===== config.mk =====
export PLATFORM = asap7
export DESIGN_NAME = comp_edge_capture
export DESIGN_NICKNAME = d
export VERILOG_FILES = /design/src/rtl/comp_edge_capture.sv
export SDC_FILE = /design/constraint.sdc
export NUM_CORES = 1
export LEC_CHECK = 0
export BUFFER_PORTS_ARGS = -buffer_cell BUFx4_ASAP7_75t_R
export CORE_MARGIN = 0.5
export CORE_UTILIZATION = 57
export CORNER = BC
export CTS_CLUSTER_SIZE = 8
export DETAILED_ROUTE_END_ITERATION = 6
export PLACE_DENSITY = 0.82
export SLEW_MARGIN = 20
export SYNTH_ARGS = -nofsm -noshare
export SYNTH_HDL_FRONTEND = slang
export SYNTH_SLANG_ARGS = --single-unit
export TNS_END_PERCENT = 10

===== constraint.sdc =====
# times in ps, capacitances in fF
create_clock -name wb_clk_i -period 267 [get_ports wb_clk_i]
set_input_delay 40.05 -clock wb_clk_i [delete_from_list [all_inputs] [get_ports wb_clk_i]]
set_output_delay 40.05 -clock wb_clk_i [all_outputs]
set_load 3 [all_outputs]

===== src/rtl/comp_edge_capture.sv =====
// comp_edge_capture: filtered comparator edge counter / period meter with Wishbone registers and IRQ
module comp_edge_capture #(
    parameter int FILT_LEN = 4,
    parameter int CNT_W    = 16,
    parameter int PER_W    = 24
) (
    input  logic        wb_clk_i,
    input  logic        wb_rst_ni,
    input  logic        comp_in,
    input  logic        wbs_cyc_i,
    input  logic        wbs_stb_i,
    input  logic        wbs_we_i,
    input  logic [3:0]  wbs_sel_i,
    input  logic [31:0] wbs_adr_i,
    input  logic [31:0] wbs_dat_i,
    output logic        wbs_ack_o,
    output logic [31:0] wbs_dat_o,
    output logic        irq_o,
    output logic        comp_level_o
);
    logic s1, s2, en, en_d, rise_ie, fall_ie, rise_pend, fall_pend, armed, per_valid;
    logic [3:0] fcnt;
    logic [CNT_W-1:0] rise_cnt, fall_cnt;
    logic [PER_W-1:0] per_cnt, period;
    logic [2:0] adr;
    logic [31:0] rdata;
    logic req, wr, clr, w1c_rise, w1c_fall, active, en_rise, hit, rise_ev, fall_ev;
    logic unused;

    assign unused = ^{wbs_adr_i[31:5], wbs_adr_i[1:0], wbs_sel_i[3:1], wbs_dat_i[31:4]};

    always_comb begin
        adr      = wbs_adr_i[4:2];
        req      = wbs_cyc_i & wbs_stb_i & ~wbs_ack_o;
        // every register field lives in byte lane 0
        wr       = wbs_ack_o & wbs_cyc_i & wbs_stb_i & wbs_we_i & wbs_sel_i[0];
        clr      = wr && adr == 3'd0 && wbs_dat_i[3];
        w1c_rise = wr && adr == 3'd1 && wbs_dat_i[1];
        w1c_fall = wr && adr == 3'd1 && wbs_dat_i[2];
        active   = en & en_d;
        en_rise  = en & ~en_d;
        hit      = active && (s2 != comp_level_o) && fcnt == 4'(FILT_LEN - 1);
        rise_ev  = hit & s2;
        fall_ev  = hit & ~s2;
        rdata    = adr == 3'd0 ? {29'd0, fall_ie, rise_ie, en} :
                   adr == 3'd1 ? {27'd0, per_valid, armed, fall_pend, rise_pend, comp_level_o} :
                   adr == 3'd2 ? 32'(rise_cnt) :
                   adr == 3'd3 ? 32'(fall_cnt) :
                   adr == 3'd4 ? 32'(period) : 32'd0;
    end

    always_ff @(posedge wb_clk_i) begin
        if (!wb_rst_ni) begin
            {s1, s2, en, en_d, rise_ie, fall_ie, rise_pend, fall_pend, armed, per_valid} <= '0;
            fcnt         <= '0;
            rise_cnt     <= '0;
            fall_cnt     <= '0;
            per_cnt      <= '0;
            period       <= '0;
            wbs_ack_o    <= 1'b0;
            wbs_dat_o    <= '0;
            irq_o        <= 1'b0;
            comp_level_o <= 1'b0;
        end else begin
            s1        <= comp_in;
            s2        <= s1;
            en_d      <= en;
            wbs_ack_o <= req;
            wbs_dat_o <= (req && !wbs_we_i) ? rdata : 32'd0;
            irq_o     <= (rise_pend & rise_ie) | (fall_pend & fall_ie);
            if (wr && adr == 3'd0)
                {fall_ie, rise_ie, en} <= wbs_dat_i[2:0];
            // enabling adopts the current level silently so no edge is fabricated
            if (en_rise) begin
                comp_level_o <= s2;
                fcnt         <= '0;
            end else if (active) begin
                if (s2 == comp_level_o || hit)
                    fcnt <= '0;
                else
                    fcnt <= fcnt + 4'd1;
                if (hit)
                    comp_level_o <= s2;
            end
            rise_pend <= rise_ev | (rise_pend & ~w1c_rise);
            fall_pend <= fall_ev | (fall_pend & ~w1c_fall);
            if (clr)
                rise_cnt <= '0;
            else if (rise_ev && !(&rise_cnt))
                rise_cnt <= rise_cnt + CNT_W'(1);
            if (clr)
                fall_cnt <= '0;
            else if (fall_ev && !(&fall_cnt))
                fall_cnt <= fall_cnt + CNT_W'(1);
            if (clr) begin
                per_cnt   <= '0;
                armed     <= 1'b0;
                per_valid <= 1'b0;
                period    <= '0;
            end else if (en_rise) begin
                per_cnt <= '0;
                armed   <= 1'b0;
            end else if (rise_ev) begin
                per_cnt <= PER_W'(1);
                armed   <= 1'b1;
                if (armed) begin
                    period    <= per_cnt;
                    per_valid <= 1'b1;
                end
            end else if (armed && active && !(&per_cnt)) begin
                per_cnt <= per_cnt + PER_W'(1);
            end
        end
    end
endmodule


==> results of run 1 <==
==> worst paths after layout <==
kind                            cells past startpoint        from  slack, ps         end
worst max-delay path                                6  per_cnt[0]         27  per_cnt[9]
worst min-delay path                                2   wb_rst_ni          5        en_d
worst max register to register                      6  per_cnt[0]         27  per_cnt[9]
worst min register to register                      1          s1         34          s2
==> power by group <==
part	switching, mW	total [mW]	internal (mW)
Clock	0.259	0.724	0.465
Combinational	0.0265	0.0399	0.0134
Sequential	0.000655	0.687	0.687
Total	0.286	1.45	1.17
==> synth_stat cells (3+ instances only) <==
cell | instances | area [um2]
AND2x2 | 14 | 1.22
BUFx2 | 28 | 2.04
OR4x1 | 21 | 2.14
OR5x1 | 9 | 1.05
BUFx3 | 10 | 0.875
AO21x1 | 11 | 0.962
AND3x1 | 17 | 1.49
OAI21x1 | 37 | 4.32
XOR2x2 | 5 | 0.802
INVx1 | 74 | 3.24
OR3x2 | 3 | 0.306
XNOR2x2 | 4 | 0.642
AOI21x1 | 13 | 1.52
DFFHQNx1 | 121 | 35.3
NOR2x1 | 32 | 2.80
BUFx6f | 4 | 0.583
NAND2x1 | 41 | 3.59
OA21x2 | 12 | 1.22
OR3x1 | 40 | 3.50
OR2x2 | 13 | 1.14
OA222x2 | 4 | 0.700
OA211x2 | 57 | 6.65
OA22x2 | 26 | 3.79
NOR3x1 | 6 | 0.962
==> metrics by stage <==
stage	hold slack [ps]	setup WS [ps]	cell area [um2]	total power, mW	cells
6_report	4.69	27.5	92.0	1.45	753
5_1_grt	2.39	22.8	92.0	1.48	753
4_1_cts	1.55	30.3	92.0	1.46	753
3_5_place_dp	33.7	25.6	87.0	0.746	720
3_3_place_gp	33.1	26.8	87.0	0.745	720
2_1_floorplan	32.8	38.7	83.0	0.740	624
==> kinds of logic (layout without fill, tap and decap cells) <==
family                    Yosys count  after routing  synth area share (%)
DFF                               121            121                  42.7
xor gates and xnor gates            9              9                  1.75
other                               1              8                0.0529
AOI/OAI and AO/OA                 161            161                  23.4
and+or+nand+nor                   205            205                  23.4
buffers and inverters             120            161                  8.82
==> critical path: cells and delay by family, from the launching register on <==
kind            cells  cell delay [ps]
simple gates        4              128
compound gates      1               18
buf+inv             1               24
flops               1               50
==> metal layers <==
| layer | part of all wire [%] | routed length (um) | global-route usage [%] |
|---|---|---|---|
| M7 | 0 | 0 | 0 |
| M6 | 0 | 0 | 0 |
| M5 | 2.8 | 38 | 3.03 |
| M4 | 7.8 | 107 | 2.98 |
| M3 | 52 | 721 | 22.1 |
| M2 | 37 | 509 | 23.0 |
==> layout make-up <==
class / count / area [um2]
inverters: 75 / 3.30
repair buffers: 56 / 5.67
fillers: 667 / 50.4
flip-flops and latches: 121 / 35.3
multi-input cells: 375 / 40.1
clock inverters: 1 / 0.0729
clock buffers: 29 / 4.69
tie cells: 8 / 0.350
well taps: 88 / 2.57
==> state kept, by name, indices dropped and copies added, names as in the netlist, 4 cells and up <==
register,flops
rise_cnt,16
period,24
fall_cnt,16
fcnt,4
wbs_dat_o,24
per_cnt,24
==> impl_metrics.json, run 1 <==
{
  "status": "completed",
  "drtIter0Drc": 185,
  "gr-total-overflow": 0,
  "critPathKind": "reg -> reg",
  "numCtsBuffers": 17,
  "slowest_stage": "DFFHQNx1",
  "hold_class": "in -> reg",
  "cts_tree": "built",
  "period_minus_slack_ps": 240,
  "tns_ps": 0,
  "critical_path.startpoint_type": "flop",
  "die_y_um": 13.0,
  "syn-cell-area_um2": 82.7,
  "leakage_nw": 58.9,
  "synthCells": 617,
  "crit_fanout": 25,
  "period_share_pct": 89.7,
  "clock_latency_ps": 61,
  "yosys.cell_types.count": 34,
  "cts_hold_buf": 3,
  "setup_viol": 0,
  "avgSynthCellArea_um2": 0.134,
  "powerDensity_nw_per_um2": 15800,
  "grt_pass1_vias": 5083,
  "port_buffers": 40,
  "worst_pin_slew_ps": 86.5,
  "peakVddDrop_mv": 5.45,
  "postLayoutCoreUtil_pct": 64.6,
  "clock_path_buffers": 2,
  "clockRootBuffer": "BUFx4",
  "place.gp.congestion": 0.546,
  "area_growth_pct": 11.3,
  "async_flop_share_pct": 0,
  "cts_sinks": 121,
  "grt_usage_pct": 10.5,
  "viasPerCell": 7.36,
  "crit_top_cell": "OR4x2",
  "max_stage_delay_ps": 50,
  "crit_path_cell_trace": "OR4x2 > OR4x2 > OAI21x1 > BUFx6f > OR3x1 > AND3x1",
  "drc": 0,
  "wl_per_cell_um": 1.83,
  "antennaDiodeCount": 0,
  "rsz0062_at_grt": "false",
  "timing.slew.headroom_pct": 73.0,
  "ys_warn_count": 1,
  "layout_common_cells": "121 x DFFHQNx1, 74 x INVx1, 57 x OA211x2, 41 x NAND2x1, 41 x BUFx4",
  "die_x_um": 13.0,
  "routed_wl_mm": 1.38,
  "die-area_um2": 170,
  "cap_violations": 0,
  "grt_pass1_wl_mm": 2.27,
  "final_antenna_net_count": 0,
  "final_common_cell": "DFFHQNx1",
  "arrival_ps": 291,
  "grt_max_degree": 50,
  "cts_resized": 0,
  "clk_pin_slew_worst_paths_ps": 10,
  "first_pass_iters": 6,
  "core_um2": 142,
  "cts_setup_buffers": 0,
  "h-tree-depth": 4,
  "start_util_pct": 58.0,
  "endpoint_kind": "flop",
  "fmax_mhz": 4170,
  "clock-skew-final_ps": 4.48,
  "route.vias.total": 5545,
  "cp.required_ps": 318,
  "hold_viol": 0,
  "dp_hpwl_mm": 1.01,
  "ioPinCount": 109,
  "synth-main-ff-cell": "DFFHQNx1",
  "nets": 728,
  "drive_gt1_share_pct": 34.3,
  "slew_violations": 0,
  "seq_area_frac_synth_pct": 42.7,
  "synth-seq-cells": 121,
  "rows": 44
}
Note: power is estimated with default switching activity, not from simulation.
==> run 2, diff against run 1 <==
--- a/config.mk
+++ b/config.mk
@@ -7,11 +7,13 @@
 export LEC_CHECK = 0
 export BUFFER_PORTS_ARGS = -buffer_cell BUFx4_ASAP7_75t_R
 export CORE_MARGIN = 0.5
-export CORE_UTILIZATION = 57
+export CORE_UTILIZATION = 58
 export CORNER = BC
+export CTS_BUF_LIST = BUFx4_ASAP7_75t_R BUFx8_ASAP7_75t_R
 export CTS_CLUSTER_SIZE = 8
 export DETAILED_ROUTE_END_ITERATION = 6
-export PLACE_DENSITY = 0.82
+export PLACE_DENSITY = 0.83
+export SKIP_CTS_REPAIR_TIMING = 1
 export SLEW_MARGIN = 20
 export SYNTH_ARGS = -nofsm -noshare
 export SYNTH_HDL_FRONTEND = slang
==> run 2 against run 1 <==
Largest cell class unchanged. Sequential power about the same. Largest power group is now registers. Utilization up 0.25 points. Clock power down 11%.
==> impl_metrics.json, run 2 (synthesis gave the netlist of run 1 again) <==
{
  "die-area_um2": 167,
  "crit_top_cell": "OR4x2",
  "place_ws_ps": 20.1,
  "clock-skew-final_ps": 3.83,
  "tns_ps": 0,
  "timing.slew.headroom_pct": 70.2,
  "top_layer": "M5",
  "cap_violations": 0,
  "wl_per_cell_um": 1.88,
  "die_y_um": 12.9,
  "clock_latency_ps": 57,
  "fin_ws_ps": 21.4,
  "clock_path_buffers": 2,
  "setup_viol": 0,
  "place.gp.congestion": 0.554,
  "dr_wl_m3_um": 727,
  "fmax_mhz": 4070,
  "final_antenna_net_count": 0,
  "arrival_ps": 293,
  "hold_class": "in -> reg",
  "grt_max_degree": 50,
  "numCtsBuffers": 17,
  "period_share_pct": 92.0,
  "status": "completed",
  "cts_sinks": 121,
  "whs_ps": 6.85,
  "gr-total-overflow": 0,
  "fill_cells": 668,
  "endpoint_kind": "flop",
  "ff_latch_area_um2": 35.3,
  "die_x_um": 12.9,
  "antennaDiodeCount": 0,
  "port_buffers": 40,
  "wirelength_m2_um": 535,
  "worst_pin_slew_ps": 95.2,
  "h-tree-depth": 4,
  "critical_path.startpoint_type": "flop",
  "rsz0062_at_grt": "false",
  "viasPerCell": 7.39,
  "core_um2": 141,
  "multi_input_area_um2": 40.1,
  "route.vias.total": 5580,
  "wl_m4_um": 113,
  "cts_tree": "built",
  "period_minus_slack_ps": 246,
  "cp.required_ps": 314,
  "drive_gt1_share_pct": 34.5,
  "crit_fanout": 19,
  "area_growth_pct": 10.7,
  "hold_viol": 0,
  "rows": 44,
  "dp_hpwl_mm": 1.04,
  "grt_pass1_vias": 5076,
  "max_stage_delay_ps": 51,
  "slew_violations": 0,
  "nets": 728,
  "reg_top3": "per_cnt: 24 flops, period: 24 flops, wbs_dat_o: 24 flops",
  "first_pass_iters": 4,
  "start_util_pct": 58.6,
  "ioPinCount": 109,
  "crit_buf_inv": 1,
  "clk_pin_slew_worst_paths_ps": 12,
  "clockRootBuffer": "BUFx4",
  "crit_path_cell_trace": "OR4x2 > OR4x2 > OAI21x1 > BUFx3 > OR4x1 > AND3x1",
  "critPathKind": "reg -> reg",
  "slowest_stage": "DFFHQNx1",
  "grt_pass1_wl_mm": 2.32,
  "layout_common_cells": "121 x DFFHQNx1, 74 x INVx1, 57 x OA211x2, 44 x BUFx4, 41 x NAND2x1",
  "cp_top_family": "simple AND/OR/NAND/NOR gates",
  "drc": 0,
  "final_common_cell": "DFFHQNx1",
  "leakage_nw": 58.0,
  "powerDensity_nw_per_um2": 15000,
  "peakVddDrop_mv": 4.59,
  "routed_wl_mm": 1.42,
  "grt_usage_pct": 10.9,
  "drtIter0Drc": 198
}
[run 2: changes by cell type in the layout (fill, tap and decap cells not counted), moves of 2 or more]
cell    previous run  this run
BUFx3              9        14
BUFx6f             4         1
INVx2              1         6
BUFx2             10         1
BUFx4f             3         0
BUFx4             41        44
BUFx8              0        20
BUFx12             2         0
BUFx10            16         0
[run 2: worst register-to-register path, stage delays in order, from the launching register on]
cell      delay (ps)
DFFHQNx1          51
OR4x2             47
OR4x2             45
OAI21x1           17
BUFx3             31
OR4x1             27
AND3x1            19
[run 2: layout make-up]
type / instances / share of cell area, %
clock buffer: 24 / 4.27
multi-input combinational: 375 / 43.8
timing repair buffer: 56 / 6.04
tie: 8 / 0.382
inverter: 75 / 3.60
tap: 88 / 2.80
sequential: 121 / 38.6
clock inverter: 8 / 0.574
[run 2: path summary, 6_finish.rpt]
check	from	to	slack, ps	depth (start not counted)
worst max-delay path	per_cnt[0]	per_cnt[12]	21	6
worst min-delay path	wb_rst_ni	en_d	7	2
worst max register to register	per_cnt[0]	per_cnt[12]	21	6
worst min register to register	s1	s2	32	1
[run 2: where the power goes]
part	switching (mW)	internal, mW
sequential	0.000644	0.685
clock	0.263	0.384
combinational	0.0270	0.0131
[run 2: per-layer routing]
metal	GRT usage (%)	up-vias
M6	0	0
M7	0	-
M5	3.62	0
M4	2.80	57
M2	24.5	2978
M3	21.9	330
M1	-	2215
[run 2: per-stage QoR]
step | utilization, % | power (mW) | area [um2] | instances
2_1_floorplan | - | 0.740 | 83.0 | 624
3_3_place_gp | 61.6 | 0.746 | 87.0 | 722
3_5_place_dp | 61.6 | 0.747 | 87.0 | 722
4_1_cts | 64.8 | 1.38 | 91.4 | 754
5_1_grt | 64.8 | 1.40 | 91.5 | 755
6_report | 64.8 | 1.37 | 91.5 | 755
==> run 3, diff against run 2 <==
--- a/config.mk
+++ b/config.mk
@@ -12,7 +12,8 @@
 export CTS_BUF_LIST = BUFx4_ASAP7_75t_R BUFx8_ASAP7_75t_R
 export CTS_CLUSTER_SIZE = 8
 export DETAILED_ROUTE_END_ITERATION = 6
-export PLACE_DENSITY = 0.83
+export MAX_ROUTING_LAYER = M5
+export PLACE_DENSITY = 0.81
 export SKIP_CTS_REPAIR_TIMING = 1
 export SLEW_MARGIN = 20
 export SYNTH_ARGS = -nofsm -noshare
==> run 3 against run 2 <==
Routed wire length fell by 3.5%. Combinational power fell by 3%. Register-to-register slack barely moved. Non-clock buffer count rose by 1.
==> impl_metrics.json, run 3 (synthesis gave the netlist of run 1 again) <==
{
  "final_common_cell": "DFFHQNx1",
  "tns_ps": 0,
  "slowest_stage": "DFFHQNx1",
  "final_cells": 755,
  "grtUsagem3_pct": 21.8,
  "cap_violations": 0,
  "numCtsBuffers": 17,
  "cp.required_ps": 315,
  "drive_gt1_share_pct": 34.5,
  "wl_per_cell_um": 1.81,
  "r2r_slack_ps": 23,
  "die-area_um2": 167,
  "drtIter0Drc": 163,
  "dp_hpwl_um": 973,
  "powerDensity_nw_per_um2": 15100,
  "start_util_pct": 58.6,
  "grt_pass1_wl_mm": 2.28,
  "setup_viol": 0,
  "peakVddDrop_mv": 4.06,
  "grt_pass1_vias": 5183,
  "clock_latency_ps": 59,
  "clockRootBuffer": "BUFx4",
  "gr-total-overflow": 0,
  "crit_fanout": 20,
  "area_growth_pct": 11.1,
  "fmax_mhz": 4090,
  "drc": 0,
  "antennaDiodeCount": 0,
  "first_pass_iters": 4,
  "min_path_cells": 2,
  "crit_start": "per_cnt[1]",
  "cts_sinks": 121,
  "layout_common_cells": "121 x DFFHQNx1, 74 x INVx1, 57 x OA211x2, 42 x BUFx4, 41 x NAND2x1",
  "place.gp.congestion": 0.596,
  "hold_class": "in -> reg",
  "reg_top3": "per_cnt: 24 flops, period: 24 flops, wbs_dat_o: 24 flops",
  "viasPerCell": 7.26,
  "port_buffers": 40,
  "core_um2": 141,
  "critical_path.startpoint_type": "flop",
  "leakage_nw": 58.8,
  "crit_cells": 6,
  "grtUsagem2_pct": 23.2,
  "clock_path_buffers": 2,
  "crit_path_cell_trace": "OR4x2 > OR4x2 > OAI21x1 > BUFx6f > OR4x1 > AND3x1",
  "clock-skew-final_ps": 4.93,
  "crit_top_cell": "OR4x2",
  "worst_pin_slew_ps": 91.5,
  "max_stage_delay_ps": 47,
  "nets": 729,
  "clk_pin_slew_worst_paths_ps": 12,
  "r2r-start": "per_cnt[1]",
  "grtUsagem4_pct": 2.80,
  "final_antenna_net_count": 0,
  "die_y_um": 12.9,
  "period_minus_slack_ps": 244,
  "routed_wl_mm": 1.37,
  "h-tree-depth": 4,
  "grt_max_degree": 55,
  "timing.slew.headroom_pct": 71.4,
  "critPathKind": "reg -> reg",
  "ioPinCount": 109,
  "hold_start": "wbs_cyc_i",
  "route.vias.total": 5479,
  "rsz0062_at_grt": "false",
  "die_x_um": 12.9,
  "hold_viol": 0,
  "grt_usage_pct": 13.8,
  "period_share_pct": 91.5,
  "endpoint_kind": "flop",
  "arrival_ps": 292,
  "cp_top_family": "simple AND/OR/NAND/NOR gates",
  "dp.cells": 723,
  "status": "completed",
  "slew_violations": 0,
  "rows": 44,
  "reg2reg_depth": 6,
  "cts_tree": "built",
  "crit_buf_inv": 1,
  "busiest_layer": "M2"
}
==> run 3: cell count changes in the layout (fill, tap and decap cells not counted), sizes merged <==
| cell | change |
|---|---|
| BUF | +1 |
| INV | -1 |
==> run 3: final timing paths <==
check           endpoint
max          per_cnt[12]
min            wbs_ack_o
max reg2reg  per_cnt[12]
min reg2reg           s2
==> run 3: cell type report <==
type | instances | area (um2)
multi-input combinational | 375 | 40.1
inverter | 75 | 3.30
sequential | 121 | 35.3
fill | 712 | 49.3
clock buffer | 24 | 4.05
timing repair buffer | 57 | 5.73
tap | 88 | 2.57
tie | 8 | 0.350
clock inverter | 7 | 0.481
==> run 3: per-layer routing <==
metal | vias to the layer above | share of wire (%) | wire length, um
M7 | - | 0 | 0
M6 | 0 | 0 | 0
M5 | 0 | 2.9 | 39
M4 | 48 | 6.5 | 89
M3 | 248 | 51 | 704
M2 | 2967 | 39 | 533
M1 | 2216 | - | -
==> run 3: worst register-to-register path: cells and delay by family (launching register included) <==
kind | cells | stage delay (ps)
AO/OA/AOI/OAI | 1 | 28
flip-flops | 1 | 47
buffers and inverters | 1 | 25
AND/OR/NAND/NOR | 4 | 135
==> run 3: through the flow <==
step	hold slack (ps)	setup slack (ps)	utilization, %	total power, mW	area, um2
after floorplan	32.8	38.7	-	0.740	83.0
after global placement	33.1	25.6	61.8	0.745	87.2
after detailed placement	33.7	23.8	61.8	0.745	87.2
after CTS	-1.99	26.9	65.0	1.39	91.7
after global routing	2.24	16.6	65.1	1.42	91.8
final	6.61	22.6	65.1	1.39	91.8
==> run 3: report_power, final <==
| group | switching [mW] | internal, mW | total (mW) |
|---|---|---|---|
| clock | 0.265 | 0.400 | 0.665 |
| sequential | 0.000641 | 0.685 | 0.686 |
| combinational | 0.0267 | 0.0123 | 0.0390 |
